## config.mk

```make
export PLATFORM = ihp-sg13g2
export DESIGN_NAME = acc_requant_flat
export DESIGN_NICKNAME = d
export VERILOG_FILES = /design/src/rtl/acc_requant_pkg.sv /design/src/rtl/acc_requant_if.sv /design/src/rtl/acc_requant_round_shift_sat.sv /design/src/rtl/acc_requant.sv /design/src/flat_wrapper.sv
export SDC_FILE = /design/constraint.sdc
export NUM_CORES = 1
export LEC_CHECK = 0
export BUFFER_PORTS_ARGS = -buffer_cell sg13g2_buf_4
export CELL_PAD_IN_SITES_DETAIL_PLACEMENT = 0
export CELL_PAD_IN_SITES_GLOBAL_PLACEMENT = 1
export CORE_MARGIN = 20
export CORE_UTILIZATION = 51
export CTS_CLUSTER_DIAMETER = 80
export DETAILED_ROUTE_END_ITERATION = 10
export PLACE_DENSITY = 0.87
export SLEW_MARGIN = 40
export SYNTH_ARGS = -nofsm -noshare
export SYNTH_HDL_FRONTEND = slang
export SYNTH_SLANG_ARGS = --single-unit
```

## constraint.sdc

```tcl
create_clock -name clk -period 8.3 [get_ports clk]
set_clock_uncertainty 0.15 [all_clocks]
set_input_delay 1.66 -clock clk [delete_from_list [all_inputs] [get_ports clk]]
set_output_delay 1.66 -clock clk [all_outputs]
set_load 0.05 [all_outputs]
```

## src/rtl/acc_requant_pkg.sv

```systemverilog
// Shared MHA width definitions so accumulator producers and the requantizer
// derive identical datapath widths from the same activation width and depth.
package acc_requant_pkg;

  localparam int def_bit_width = 8;
  localparam int def_depth     = 4;
  localparam int def_cnt_width = 16;

  function automatic int mul_w(input int bw);
    return 2 * bw;
  endfunction

  function automatic int acc_w(input int bw, input int dp);
    return mul_w(bw) + dp - 1;
  endfunction

  function automatic int shift_w(input int aw);
    return $clog2(aw + 1);
  endfunction

  localparam int def_mul_width = mul_w(def_bit_width);
  localparam int def_acc_width = acc_w(def_bit_width, def_depth);
  localparam int def_sw        = shift_w(def_acc_width);

endpackage

```

## src/rtl/acc_requant_if.sv

```systemverilog
// Valid/ready streaming bus of the requantizer plus its saturation counter
// sideband; master is the surrounding datapath, slave is the block.
interface acc_requant_if
  import acc_requant_pkg::*;
#(
  parameter int bit_width = def_bit_width,
  parameter int acc_width = def_acc_width,
  parameter int sw        = def_sw,
  parameter int cnt_width = def_cnt_width
) ();

  logic                 in_valid;
  logic                 in_ready;
  logic [acc_width-1:0] in_data;
  logic [sw-1:0]        in_shift;
  logic                 out_valid;
  logic                 out_ready;
  logic [bit_width-1:0] out_data;
  logic                 out_sat;
  logic                 sat_clr;
  logic [cnt_width-1:0] sat_count;

  modport master (
    output in_valid, in_data, in_shift, out_ready, sat_clr,
    input  in_ready, out_valid, out_data, out_sat, sat_count
  );

  modport slave (
    input  in_valid, in_data, in_shift, out_ready, sat_clr,
    output in_ready, out_valid, out_data, out_sat, sat_count
  );

endinterface

```

## src/rtl/acc_requant_round_shift_sat.sv

```systemverilog
// Combinational round-half-up right shift of an unsigned accumulator followed
// by saturation to activation width.
module round_shift_sat
  import acc_requant_pkg::*;
#(
  parameter int bit_width = def_bit_width,
  parameter int acc_width = def_acc_width,
  parameter int sw        = def_sw
) (
  input  logic [acc_width-1:0] acc,
  input  logic [sw-1:0]        shift,
  output logic [bit_width-1:0] data,
  output logic                 sat
);

  localparam logic [acc_width:0] zero_w = {(acc_width + 1){1'b0}};
  localparam logic [acc_width:0] one_w  = {{acc_width{1'b0}}, 1'b1};

  logic        [acc_width:0] bias_s;
  logic        [acc_width:0] sum_s;
  logic        [acc_width:0] quot_s;
  logic                      too_far_s;

  // Add half of the discarded LSB weight, truncate, then clip to activation range.
  always_comb begin
    too_far_s = ({{(32 - sw){1'b0}}, shift} > 32'(acc_width));
    bias_s    = zero_w;
    quot_s    = zero_w;
    if (shift == {sw{1'b0}}) begin
      bias_s = zero_w;
    end else if (too_far_s) begin
      bias_s = zero_w;
    end else begin
      bias_s = one_w << (shift - {{(sw - 1){1'b0}}, 1'b1});
    end
    // The extra top bit keeps the rounding carry; no overflow is possible.
    sum_s = {1'b0, acc} + bias_s;
    if (too_far_s) begin
      quot_s = zero_w;
    end else begin
      quot_s = sum_s >> shift;
    end
    sat  = |quot_s[acc_width:bit_width];
    if (sat) begin
      data = {bit_width{1'b1}};
    end else begin
      data = quot_s[bit_width-1:0];
    end
  end

endmodule

```

## src/rtl/acc_requant.sv

```systemverilog
// Two-stage requantizer with full backpressure: stage 1 registers the rounded
// and saturated result, stage 2 is the output register; counts clipped beats.
module acc_requant
  import acc_requant_pkg::*;
#(
  parameter int bit_width = def_bit_width,
  parameter int acc_width = def_acc_width,
  parameter int sw        = def_sw,
  parameter int cnt_width = def_cnt_width
) (
  input  logic          clk,
  input  logic          rst,
  acc_requant_if.slave  bus
);

  localparam logic [cnt_width-1:0] cnt_zero = {cnt_width{1'b0}};
  localparam logic [cnt_width-1:0] cnt_one  = {{(cnt_width - 1){1'b0}}, 1'b1};
  localparam logic [cnt_width-1:0] cnt_max  = {cnt_width{1'b1}};

  logic                 s1_valid_r;
  logic [bit_width-1:0] s1_data_r;
  logic                 s1_sat_r;
  logic                 s2_valid_r;
  logic [bit_width-1:0] s2_data_r;
  logic                 s2_sat_r;
  logic [cnt_width-1:0] sat_count_r;
  logic [bit_width-1:0] rss_data_s;
  logic                 rss_sat_s;
  logic                 s1_adv_s;
  logic                 s2_adv_s;
  logic                 deliver_sat_s;

  round_shift_sat #(
    .bit_width (bit_width),
    .acc_width (acc_width),
    .sw        (sw)
  ) u_rss (
    .acc   (bus.in_data),
    .shift (bus.in_shift),
    .data  (rss_data_s),
    .sat   (rss_sat_s)
  );

  assign s2_adv_s      = !s2_valid_r || bus.out_ready;
  assign s1_adv_s      = !s1_valid_r || s2_adv_s;
  assign deliver_sat_s = s2_valid_r && bus.out_ready && s2_sat_r;

  assign bus.in_ready  = s1_adv_s;
  assign bus.out_valid = s2_valid_r;
  assign bus.out_data  = s2_data_r;
  assign bus.out_sat   = s2_sat_r;
  assign bus.sat_count = sat_count_r;

  // Stage 1: capture the requantized beat whenever the slot is free or draining.
  always_ff @(posedge clk or posedge rst) begin
    if (rst) begin
      s1_valid_r <= 1'b0;
      s1_data_r  <= {bit_width{1'b0}};
      s1_sat_r   <= 1'b0;
    end else if (s1_adv_s) begin
      s1_valid_r <= bus.in_valid;
      if (bus.in_valid) begin
        s1_data_r <= rss_data_s;
        s1_sat_r  <= rss_sat_s;
      end
    end
  end

  // Stage 2: output register, frozen while downstream stalls a valid beat.
  always_ff @(posedge clk or posedge rst) begin
    if (rst) begin
      s2_valid_r <= 1'b0;
      s2_data_r  <= {bit_width{1'b0}};
      s2_sat_r   <= 1'b0;
    end else if (s2_adv_s) begin
      s2_valid_r <= s1_valid_r;
      if (s1_valid_r) begin
        s2_data_r <= s1_data_r;
        s2_sat_r  <= s1_sat_r;
      end
    end
  end

  // Saturation counter: clear wins over increment, sticks at all ones.
  always_ff @(posedge clk or posedge rst) begin
    if (rst) begin
      sat_count_r <= cnt_zero;
    end else if (bus.sat_clr) begin
      sat_count_r <= cnt_zero;
    end else if (deliver_sat_s && (sat_count_r != cnt_max)) begin
      sat_count_r <= sat_count_r + cnt_one;
    end
  end

endmodule
```

## src/flat_wrapper.sv

```systemverilog
// flat-port wrapper written by rule: the top's interface ports become plain ports
module acc_requant_flat import acc_requant_pkg::*;
#(
  parameter int bit_width = def_bit_width,
  parameter int acc_width = def_acc_width,
  parameter int sw        = def_sw,
  parameter int cnt_width = def_cnt_width
)
  (clk, rst, bus_in_valid, bus_in_data, bus_in_shift, bus_out_ready, bus_sat_clr, bus_in_ready, bus_out_valid, bus_out_data, bus_out_sat, bus_sat_count);
  acc_requant_if #(.bit_width(bit_width), .acc_width(acc_width), .sw(sw), .cnt_width(cnt_width)) bus_i ();
  input  logic clk;
  input  logic rst;
  input wire logic [$bits(bus_i.in_valid)-1:0] bus_in_valid;
  input wire logic [$bits(bus_i.in_data)-1:0] bus_in_data;
  input wire logic [$bits(bus_i.in_shift)-1:0] bus_in_shift;
  input wire logic [$bits(bus_i.out_ready)-1:0] bus_out_ready;
  input wire logic [$bits(bus_i.sat_clr)-1:0] bus_sat_clr;
  output wire logic [$bits(bus_i.in_ready)-1:0] bus_in_ready;
  output wire logic [$bits(bus_i.out_valid)-1:0] bus_out_valid;
  output wire logic [$bits(bus_i.out_data)-1:0] bus_out_data;
  output wire logic [$bits(bus_i.out_sat)-1:0] bus_out_sat;
  output wire logic [$bits(bus_i.sat_count)-1:0] bus_sat_count;
  assign bus_i.in_valid = bus_in_valid;
  assign bus_i.in_data = bus_in_data;
  assign bus_i.in_shift = bus_in_shift;
  assign bus_i.out_ready = bus_out_ready;
  assign bus_i.sat_clr = bus_sat_clr;
  assign bus_in_ready = bus_i.in_ready;
  assign bus_out_valid = bus_i.out_valid;
  assign bus_out_data = bus_i.out_data;
  assign bus_out_sat = bus_i.out_sat;
  assign bus_sat_count = bus_i.sat_count;
  acc_requant #(.bit_width(bit_width), .acc_width(acc_width), .sw(sw), .cnt_width(cnt_width)) u_core (.clk(clk), .rst(rst), .bus(bus_i));
endmodule
```

After elaboration in Yosys (flattened, before gate mapping)
Index checks and enable logic that the tools add are counted.
- equal/unequal tests: 1
- order comparisons: 1
- multiplexer cells: 6
- shift operators: 2
- reductions and logical operators: 12
- add/subtract/negate cells: 3
- operators with widths (kind ; number):
    $mux 20 ; 3
    $mux 16 ; 2
    $add 19x20->20 ; 1
    $shl 1x5->20 const A ; 1
    $shr 20x5->20 ; 1
    $add 16x1->16 const B ; 1
    $ne 16x16->1 const B ; 1
    $reduce_or 12->1 ; 1
    $mux 8 ; 1
    $gt 5x5->1 const B ; 1
    $logic_not 5->1 ; 1
    $sub 5x1->5 const B ; 1
    $reduce_and 2->1 ; 2
    $logic_and 1x1->1 ; 3
    $logic_not 1->1 ; 2
    $logic_or 1x1->1 ; 2
    $reduce_bool 2->1 ; 1
- logic and storage cells: 32
- register bits: 36

Logic depth before layout (Yosys ltp)
Gate-level depths: netlist of the first run.
- depth after elaboration: 9
- depth in mapped cells: 20
- mapped depth without buffers: 12

Modules after synthesis
Synthesis of the first run repeated with hierarchy kept, for this count alone.
- cells, all modules: 673
- area total of the unflattened synthesis: 8274.9 um^2
- modules (own cells, without submodules) (module ; cells each ; seq. area each (um^2) ; instances ; area an instance (um^2)):
    round_shift_sat ; 525 ; 0.0 ; 1 ; 5284.8
    acc_requant ; 148 ; 1763.6 ; 1 ; 2990.1

Worst setup path before layout of the first run
No wires, ideal clock.
- path kind: input to register
- start: input port bus_in_shift[4]
- end: register u_core.s1_data_r[3]
- arrival: 3611 ps
- data required time: 8012 ps
- cell stages on the path: 18
- library setup time: 138 ps
- path slack: 4401 ps
- cell sequence: buf_16 > nor2_2 > buf_8 > nand4_1 > o21ai_1 > and4_1 > buf_2 > nor2_2 > o21ai_1 > buf_4 > a221oi_1 > or4_1 > buf_4 > a221oi_1 > nor4_2 > and2_1 > buf_4 > a221oi_1
- word-level cells in the longest chain between the ends: 9
- elaborated cells between the ends (all ways): 11
- those cells by class: 2 x add/sub; 1 x order compare; 2 x shift; 4 x mux; 2 x reduce/logical
- RTL lines (what ; line ; source):
    from (decl) ; flat_wrapper.sv:15 ; input wire logic [$bits(bus_i.in_shift)-1:0] bus_in_shift;
    $sub 5x1->5 ; acc_requant_round_shift_sat.sv:34 ; bias_s = one_w << (shift - {{(sw - 1){1'b0}}, 1'b1});
    $shl 1x5->20 ; acc_requant_round_shift_sat.sv:34 ;
    $mux 20 ; acc_requant_round_shift_sat.sv:31 ; end else if (too_far_s) begin
    $mux 20 ; acc_requant_round_shift_sat.sv:29 ; if (shift == {sw{1'b0}}) begin
    $add 19x20->20 ; acc_requant_round_shift_sat.sv:37 ; sum_s = {1'b0, acc} + bias_s;
    $shr 20x5->20 ; acc_requant_round_shift_sat.sv:41 ; quot_s = sum_s >> shift;
    $mux 20 * ; acc_requant_round_shift_sat.sv:38 ; if (too_far_s) begin
    $reduce_or 12->1 ; acc_requant_round_shift_sat.sv:43 ; sat = |quot_s[acc_width:bit_width];
    $mux 8 * ; acc_requant_round_shift_sat.sv:44 ; if (sat) begin
    to (signal assigned) ; acc_requant.sv:58 ; s1_data_r <= {bit_width{1'b0}};
    to (signal assigned) ; acc_requant.sv:63 ; s1_data_r <= rss_data_s;
    to (decl) ; acc_requant.sv:21 ; logic [bit_width-1:0] s1_data_r;
Every way passes the cells marked *; elsewhere a longest branch is shown, timed or not.
A chain may end at the register's enable or synchronous reset.

Worst setup path in the final report of the first run
- start: input port bus_in_shift[2]
- end: register u_core.s1_data_r[3]
The elaborated chain is that of the path after synthesis.

==> results of run 1 <==
==> layout make-up <==
cell class                      instances  area (um^2)
Fill cell                            1065         7520
Multi-Input combinational cell        625         6460
Sequential cell                        36         1760
Timing Repair Buffer                  111         1200
Inverter                               31          171
Clock buffer                            9          131
Clock inverter                          4         21.8
==> sequential cells by signal (all words and copies together) (netlist names) <==
signal and flops:
u_core.s1_data_r 8, u_core.s1_sat_r 1, u_core.s1_valid_r 1, u_core.bus.sat_count 16, u_core.bus.out_sat 1, u_core.bus.out_data 8
u_core.bus.out_valid 1
==> power breakdown <==
part	internal [W]	switching, W	total [W]
sequential	0.000263	0.00000765	0.000271
combinational	0.0000664	0.000112	0.000179
clock	0.0000411	0.0000390	0.0000805
total	0.000371	0.000159	0.000530
==> cells by family after synthesis <==
logic type | after synthesis
mux | 27
simple gates | 374
compound gates | 190
xor+xnor | 34
buf+inv | 111
flops | 36
==> tightest hold or removal path, stage by stage (launching register included) <==
cell      delay [ns]
dfrbpq_1        0.18
nand2_1         0.04
o21ai_1         0.04
==> through the flow <==
stage                     total power [W]  instance area, um^2  hold WS, ns  utilization
after global routing             0.000557                 9750        0.175        0.565
final                            0.000530                 9750        0.143        0.565
after detailed placement         0.000450                 9600        0.134        0.556
after global placement           0.000448                 9600        0.134        0.556
after CTS                        0.000531                 9750        0.146        0.565
after floorplan                  0.000399                 9240        0.123            -
==> synth_stat cells <==
library cell	number
a21o_1	20
a21oi_1	58
a21oi_2	1
a221oi_1	35
a22oi_1	22
and2_1	24
and3_1	13
and4_1	10
buf_1	47
buf_16	2
buf_2	19
buf_4	5
buf_8	7
dfrbpq_1	36
inv_1	30
inv_2	1
mux2_1	26
mux4_1	1
nand2_1	61
nand2_2	2
nand2b_1	12
nand2b_2	1
nand3_1	44
nand3b_1	7
nand4_1	18
nor2_1	85
nor2_2	6
nor2b_1	9
nor2b_2	1
nor3_1	37
nor3_2	2
nor4_1	18
nor4_2	2
o21ai_1	54
or2_1	13
or3_1	4
or4_1	5
xnor2_1	26
xor2_1	8
==> path summary, 6_finish.rpt <==
| check | from | end | slack [ns] | depth (start not counted) |
|---|---|---|---|---|
| setup / recovery | bus_in_shift[2] | u_core.s1_data_r[3]$_DFFE_PP0P_ | 3.62 | 15 |
| hold / removal | u_core.bus.out_data[4]$_DFFE_PP0P_ | u_core.bus.out_data[4]$_DFFE_PP0P_ | 0.14 | 2 |
| setup reg to reg | u_core.bus.out_valid$_DFFE_PP0P_ | u_core.s1_data_r[3]$_DFFE_PP0P_ | 6.12 | 11 |
| hold reg to reg | u_core.bus.out_data[4]$_DFFE_PP0P_ | u_core.bus.out_data[4]$_DFFE_PP0P_ | 0.14 | 2 |
| max in group asynchronous | rst | u_core.bus.sat_count[5]$_DFFE_PP0P_ | 5.68 | 5 |
| min in group asynchronous | rst | u_core.bus.sat_count[9]$_DFFE_PP0P_ | 1.61 | 2 |
==> layer usage <==
metal | global-route usage | wire length (um) | vias to the layer above
Metal4 | 0.00354 | 1470 | 14
Metal5 | 0.000573 | 84 | -
Metal2 | 0.242 | 10700 | 2804
Metal1 | - | - | 2879
Metal3 | 0.166 | 10800 | 295
==> flow_summary.ini, run 1 <==
[layout]
area_delta_synth_final_pct = 5.58
fin_nets = 843
drive_gt1_frac = 0.0980
layout_common_cells = nor2_1 (85), buf_4 (64), nand2_1 (61)
antenna_cells = 0
final-instance-count-excl-fill = 816
final_common_cell = nor2_1

[logic_synthesis]
synth.avg_cell_area_um2 = 12.0
synthMuxAreaShare = 0.0552
ys_seq_elements = 36
synthTopCellsByArea = dfrbpq_1 (19%), nor2_1 (6.7%), a21oi_1 (5.7%)
synth_seq_area_share = 0.191
syn-num-nets = 801
synth.distinct_cells = 39
synth_top_cell_area_share = 0.191
post_synth_instance_area_um2 = 9240
yosys.area_share.simple = 0.371
synth_xor_area_frac = 0.0534
synth_compound_area_frac = 0.220
yosys.area.top_type = dfrbpq_1
synth_comb_area_leader = simple AND/OR/NAND/NOR gates
syn_inst = 772
yosys_warnings = 1

[clock_network]
clk_pin_slew_ns = 0.04
cts_setup_buffers = 0
clock_sinks = 36
htree_levels = 3
cts_made_buffers = 9
cts_tree = done
cts_hold_repair.buffers = 0
cts_root_buffer = buf_4
clkLatencyLatePin_ns = 0.22
clockBufferDepth = 2
cts_resized = 0

[global_route]
track_usage = 0.101
grt-ovfl-total = 0
grt_pass1_wl_um = 37200
grt_max_degree = 9
antenna_found_initial = 0
grt_pass1_vias = 5905

[sta]
rsz0062_at_grt = false
drv_fanout = 0
relSlewSlack = 0.814
worst_pin_slew_ns = 0.466
fmax_mhz = 214
final.setup.tns_ns = 0
slew_viol_final = 0
finalSetupViolations = 0
setup_ws_ns = 3.62
period_share = 0.564
min_period_ns = 4.68
finalHoldViolCount = 0

[placement]
gp_congestion = 0.523
numPortBuffers = 55
pre_cts_ws_ns = 3.49
dp.cells = 803
dp_hpwl_um = 18900

[critical_path]
critPathKind = in2reg
slowest_delay_ns = 0.40
crit_fanout = 8
crit_top_cell = a221oi_1
cp.arrival_ns = 4.61
crit_buf_inv = 3
critPathTopFamily = simple AND/OR/NAND/NOR gates
critPathLaunchType = input port
cp.required_ns = 8.23
crit_chain = buf_4 > buf_1 > nand3b_1 > nor3_1 > a221oi_1 > a221oi_1 > nand3_1 > o21ai_1 > buf_1 > a221oi_1 > or4_1 > a221oi_1 > a221oi_1 > nor2b_1 > a221oi_1
slowest_stage = nand3b_1
endpoint_kind = flop

[power_and_ir_drop]
p_leak_nw = 502
powerDensity_nw_per_um2 = 54.3
irDropWorstVdd_uv = 1390

[die]
taps = 0
ios = 56
die_x_um = 175
rows = 34
start_util = 0.535
die_h_um = 175
core_um2 = 17300
die-area_um2 = 30500

[worst_hold_path]
hold_class = reg2reg

[routing]
post_drt_wl_per_cell_um = 28.3
drt-pass1-iter-count = 4
drcViolationCount = 0
dr_total_vias = 5992
antenna_violating_nets_post_route = 0
wirelength_um = 23100
vias_per_cell = 7.34
drt-initial-drc-count = 499

[status]
status = completed

[job]
drv_cap = 0
Power figures use the tool's default switching activity.
==> run 2: changes to the inputs <==
--- a/config.mk
+++ b/config.mk
@@ -9,10 +9,10 @@
 export CELL_PAD_IN_SITES_DETAIL_PLACEMENT = 0
 export CELL_PAD_IN_SITES_GLOBAL_PLACEMENT = 1
 export CORE_MARGIN = 20
-export CORE_UTILIZATION = 51
+export CORE_UTILIZATION = 43
 export CTS_CLUSTER_DIAMETER = 80
 export DETAILED_ROUTE_END_ITERATION = 10
-export PLACE_DENSITY = 0.87
+export PLACE_DENSITY = 0.78
 export SLEW_MARGIN = 40
 export SYNTH_ARGS = -nofsm -noshare
 export SYNTH_HDL_FRONTEND = slang
==> constraint.sdc (replaced) <==
create_clock -name clk -period 3.9 [get_ports clk]
set_clock_uncertainty 0.15 [all_clocks]
set_input_delay 0.78 -clock clk [delete_from_list [all_inputs] [get_ports clk]]
set_output_delay 0.78 -clock clk [all_outputs]
set_load 0.05 [all_outputs]
==> flow_summary.ini, run 2 (synthesis gave the netlist of run 1 again) <==
[status]
status = completed

[critical_path]
critPathKind = in2reg
cp.required_ns = 3.80
cp.arrival_ns = 3.47
crit_fanout = 8
endpoint_kind = flop
critPathLaunchType = input port

[clock_network]
clockBufferDepth = 2
cts_hold_repair.buffers = 0
cts_tree = done
cts_setup_buffers = 0
clk_pin_slew_ns = 0.03
cts_made_buffers = 9
clkLatencyLatePin_ns = 0.17
cts_root_buffer = buf_8
htree_levels = 3
cts_resized = 0
clock_sinks = 36

[layout]
area_delta_synth_final_pct = 8.33
final_area_um2 = 10000
fin_nets = 866
drive_gt1_frac = 0.0989
n_fill_cell = 1329
multi_input_area_um2 = 6460
final_common_cell = nor2_1
regArea_um2 = 1760
largest_reg_flops = 16
antenna_cells = 0
layout_common_cells = nor2_1 (85), buf_1 (76), nand2_1 (61)

[power_and_ir_drop]
irDropWorstVdd_uv = 2960
powerDensity_nw_per_um2 = 124
p_leak_nw = 727

[die]
die_x_um = 187
die_h_um = 187
die-area_um2 = 34800
core_um2 = 21000
taps = 0
start_util = 0.439
ios = 56
rows = 38

[placement]
place_area_um2 = 9770
gp_congestion = 0.548
dp_hpwl_um = 20000
numPortBuffers = 55

[routing]
antenna_violating_nets_post_route = 0
wirelength_um = 24300
drt-pass1-iter-count = 5
drcViolationCount = 0
post_drt_wl_per_cell_um = 29.0
drt-initial-drc-count = 499
dr_total_vias = 6126
vias_per_cell = 7.30

[global_route]
track_usage = 0.0925
grt-ovfl-total = 0
grt_pass1_vias = 5785
grt_max_degree = 9
antenna_found_initial = 0
grt_pass1_wl_um = 37800

[sta]
final.setup.tns_ns = 0
drv_fanout = 0
finalHoldViolCount = 0
relSlewSlack = 0.835
fmax_mhz = 280
finalSetupViolations = 0
min_period_ns = 3.57
worst_pin_slew_ns = 0.415
period_share = 0.914
slew_viol_final = 0
rsz0062_at_grt = false

[worst_hold_path]
hold_class = reg2reg

[job]
drv_cap = 0
run 2: cell types whose count changed in the layout (fill, tap and decap cells not counted):
cell   delta
buf_1    +20
buf_2     +3
buf_4     -9
buf_8     +9
run 2: final cells by class:
type | count | area share
multi-input cells | 625 | 0.646
flip-flops and latches | 36 | 0.176
repair buffers | 134 | 0.138
clock buffers | 9 | 0.0212
inverters | 31 | 0.0170
clock inverters | 4 | 0.00218
run 2: power breakdown:
| part | switching (W) | internal (W) |
|---|---|---|
| sequential | 0.0000174 | 0.000562 |
| clock | 0.0000994 | 0.000172 |
| combinational | 0.000242 | 0.000144 |
| total | 0.000359 | 0.000878 |
run 2: routing by layer:
metal / vias up / track usage / wire length (um)
Metal1: 2923 / - / -
Metal2: 2790 / 0.235 / 11800
Metal3: 381 / 0.140 / 10400
Metal4: 32 / 0.00665 / 1960
Metal5: - / 0 / 129
run 2: path summary, 6_finish.rpt:
path | from | endpoint | slack [ns] | cells after the start
hold reg to reg | u_core.s1_valid_r$_DFFE_PP0P_ | u_core.bus.out_valid$_DFFE_PP0P_ | 0.14 | 1
max in group asynchronous | rst | u_core.s1_data_r[5]$_DFFE_PP0P_ | 2.14 | 5
setup / recovery | bus_in_shift[3] | u_core.s1_data_r[0]$_DFFE_PP0P_ | 0.33 | 15
min in group asynchronous | rst | u_core.bus.sat_count[14]$_DFFE_PP0P_ | 0.72 | 2
hold / removal | u_core.s1_valid_r$_DFFE_PP0P_ | u_core.bus.out_valid$_DFFE_PP0P_ | 0.14 | 1
setup reg to reg | u_core.bus.out_valid$_DFFE_PP0P_ | u_core.s1_data_r[0]$_DFFE_PP0P_ | 1.65 | 11
run 2: worst max-delay path: stages:
cell      delay (ns)
buf_4           0.08
buf_1           0.15
nand3b_1        0.32
nor3_1          0.17
a221oi_1        0.13
a221oi_1        0.24
nand3_1         0.19
o21ai_1         0.22
buf_1           0.20
nand4_1         0.16
and4_1          0.15
a22oi_1         0.27
nor2_1          0.20
a22oi_1         0.12
and2_1          0.10
run 2: stage by stage:
| stage | std cells | power (W) | hold slack [ns] | utilization | worst slack [ns] |
|---|---|---|---|---|---|
| 2_1_floorplan | 772 | 0.000849 | 0.123 | - | 0.881 |
| 3_3_place_gp | 826 | 0.000961 | 0.127 | 0.465 | 0.320 |
| 3_5_place_dp | 826 | 0.000966 | 0.136 | 0.465 | 0.209 |
| 4_1_cts | 839 | 0.00124 | 0.145 | 0.476 | 0.395 |
| 5_1_grt | 839 | 0.00129 | 0.160 | 0.476 | 0.137 |
| 6_report | 839 | 0.00124 | 0.140 | 0.476 | 0.334 |
==> run 3: changes to the inputs <==
--- a/config.mk
+++ b/config.mk
@@ -5,14 +5,14 @@
 export SDC_FILE = /design/constraint.sdc
 export NUM_CORES = 1
 export LEC_CHECK = 0
+export ABC_AREA = 1
 export BUFFER_PORTS_ARGS = -buffer_cell sg13g2_buf_4
 export CELL_PAD_IN_SITES_DETAIL_PLACEMENT = 0
 export CELL_PAD_IN_SITES_GLOBAL_PLACEMENT = 1
-export CORE_MARGIN = 20
-export CORE_UTILIZATION = 43
+export CORE_UTILIZATION = 40
 export CTS_CLUSTER_DIAMETER = 80
 export DETAILED_ROUTE_END_ITERATION = 10
-export PLACE_DENSITY = 0.78
+export PLACE_DENSITY = 0.76
 export SLEW_MARGIN = 40
 export SYNTH_ARGS = -nofsm -noshare
 export SYNTH_HDL_FRONTEND = slang
==> constraint.sdc (replaced) <==
create_clock -name clk -period 3.9 [get_ports clk]
set_clock_uncertainty 0.15 [all_clocks]
set_input_delay 0.78 -clock clk [delete_from_list [all_inputs] [get_ports clk]]
set_output_delay 0.78 -clock clk [all_outputs]
set_load 0.02 [all_outputs]
==> flow_summary.ini, run 3 <==
[die]
rows = 32
start_util = 0.408
die_x_um = 158
ios = 56
die-area_um2 = 24900
die_h_um = 158
core_um2 = 14800
taps = 0

[logic_synthesis]
synth_top_cell_area_share = 0.292
synthTopCellsByArea = dfrbpq_1 (29%), nand2_1 (10%), nand3_1 (7.4%)
synth_xor_area_frac = 0.0505
synth_compound_area_frac = 0.109
yosys_warnings = 1
synth.distinct_cells = 32
syn_inst = 504
yosys.area.top_type = dfrbpq_1
synth_common_cells = nand2_1 (83), nor2_1 (56), inv_1 (55)
synth_comb_area_leader = simple AND/OR/NAND/NOR gates
yosys.area_share.simple = 0.430
synth.most_common_cell = nand2_1
post_synth_instance_area_um2 = 6040
synth.avg_cell_area_um2 = 12.0
synthMuxAreaShare = 0.00901
ys_seq_elements = 36
syn-num-nets = 533
synth_flop_cell = dfrbpq_1
synth_seq_area_share = 0.292

[routing]
drt-pass1-iter-count = 4
drcViolationCount = 0
wirelength_um = 11900
post_drt_wl_per_cell_um = 20.4
antenna_violating_nets_post_route = 0
wl_metal3_um = 5400
dr_total_vias = 3280
drt-initial-drc-count = 153
vias_per_cell = 5.61
routedLengthmetal2_um = 6310
wl_metal4_um = 224

[global_route]
grt_pass1_vias = 3247
grt_max_degree = 9
grt_pass1_wl_um = 19300
grt-ovfl-total = 0
antenna_found_initial = 0
track_usage = 0.0665

[layout]
final_area_um2 = 6920
antenna_cells = 0
fin_util = 0.467
largest_reg_flops = 16
area_delta_synth_final_pct = 14.5
layout_common_cells = nand2_1 (83), buf_4 (64), inv_1 (59)
drive_gt1_frac = 0.212
n_fill_cell = 955
final_common_cell = nand2_1
fin_nets = 612

[placement]
gp_congestion = 0.493
numPortBuffers = 55
dp_hpwl_um = 10200
place_area_um2 = 6770

[critical_path]
critPathKind = in2reg
slowest_delay_ns = 0.18
cp.arrival_ns = 3.46
crit_top_cell = nand2_2
cp.required_ns = 3.86
endpoint_kind = flop
ff2ff_path_depth = 19
critPathLaunchType = input port
crit_fanout = 8
slowest_stage = o21ai_1

[sta]
fmax_mhz = 286
rsz0062_at_grt = false
period_share = 0.897
worst_pin_slew_ns = 0.361
hold_ws_ns = 0.142
finalSetupViolations = 0
slew_viol_final = 0
min_period_ns = 3.50
drv_fanout = 0
final.setup.tns_ns = 0
relSlewSlack = 0.856
finalHoldViolCount = 0

[status]
status = completed

[clock_network]
cts_tree = done
cts_setup_buffers = 0
cts_root_buffer = buf_4
clk_pin_slew_ns = 0.04
cts_made_buffers = 9
cts_hold_repair.buffers = 0
cts_resized = 0
clockBufferDepth = 2
clkLatencyLatePin_ns = 0.22
htree_levels = 3
clock_sinks = 36

[power_and_ir_drop]
p_leak_nw = 521
irDropWorstVdd_uv = 2410
powerDensity_nw_per_um2 = 137
p_total_w = 0.000950

[worst_hold_path]
hold_class = reg2reg
hold_path_depth = 2

[job]
drv_cap = 0
-- run 3: cell count changes after synthesis, sizes merged, moves of 21 or more --
cell / before / now
a221oi: 35 / 3
inv: 31 / 61
nor2b: 10 / 31
o21ai: 54 / 22
a21oi: 59 / 29
nand2: 63 / 116
and2: 24 / 2
nor2: 91 / 61
buf: 80 / 18
mux2: 26 / 3
-- run 3: layer usage --
| layer | vias up | part of all wire | track usage |
|---|---|---|---|
| Metal4 | 2 | 0.019 | 0 |
| Metal3 | 60 | 0.45 | 0.106 |
| Metal5 | - | 0.000084 | 0 |
| Metal1 | 1806 | - | - |
| Metal2 | 1412 | 0.53 | 0.167 |
-- run 3: layout make-up --
class                      instances  area, um^2  area share
inverter                          61         365      0.0527
timing repair buffer              86        1020       0.148
multi-input combinational        389        3610       0.522
clock inverter                     4        21.8     0.00315
clock buffer                       9         131      0.0189
sequential                        36        1760       0.255
-- run 3: logic make-up after synthesis --
kind of cell    after synthesis
mux                           3
xor+xnor                     21
simple gates                300
flops                        36
compound gates               65
buf+inv                      79
-- run 3: critical path, delay by kind of cell --
kind	cells	cell delay (ns)
buffers and inverters	2	0.19
AND/OR/NAND/NOR	33	2.21
AO/OA/AOI/OAI	2	0.29
-- run 3: final timing paths --
kind	start	endpoint	slack, ns
setup / recovery	bus_in_shift[2]	u_core.s1_data_r[3]$_DFFE_PP0P_	0.40
hold / removal	u_core.bus.out_data[3]$_DFFE_PP0P_	u_core.bus.out_data[3]$_DFFE_PP0P_	0.14
setup reg to reg	u_core.bus.sat_count[1]$_DFFE_PP0P_	u_core.bus.sat_count[14]$_DFFE_PP0P_	1.87
hold reg to reg	u_core.bus.out_data[3]$_DFFE_PP0P_	u_core.bus.out_data[3]$_DFFE_PP0P_	0.14
max in group asynchronous	rst	u_core.bus.out_data[6]$_DFFE_PP0P_	2.47
min in group asynchronous	rst	u_core.bus.sat_count[1]$_DFFE_PP0P_	0.65
-- run 3: through the flow --
step	setup slack (ns)	std cells
2_1_floorplan	0.496	504
3_3_place_gp	0.181	572
3_5_place_dp	0.179	572
4_1_cts	0.414	585
5_1_grt	0.118	585
6_report	0.402	585
-- run 3: power breakdown --
group,total [W],internal [W],switching [W]
registers,0.000554,0.000543,0.0000112
clock network,0.000170,0.0000874,0.0000819
logic,0.000226,0.0000999,0.000126
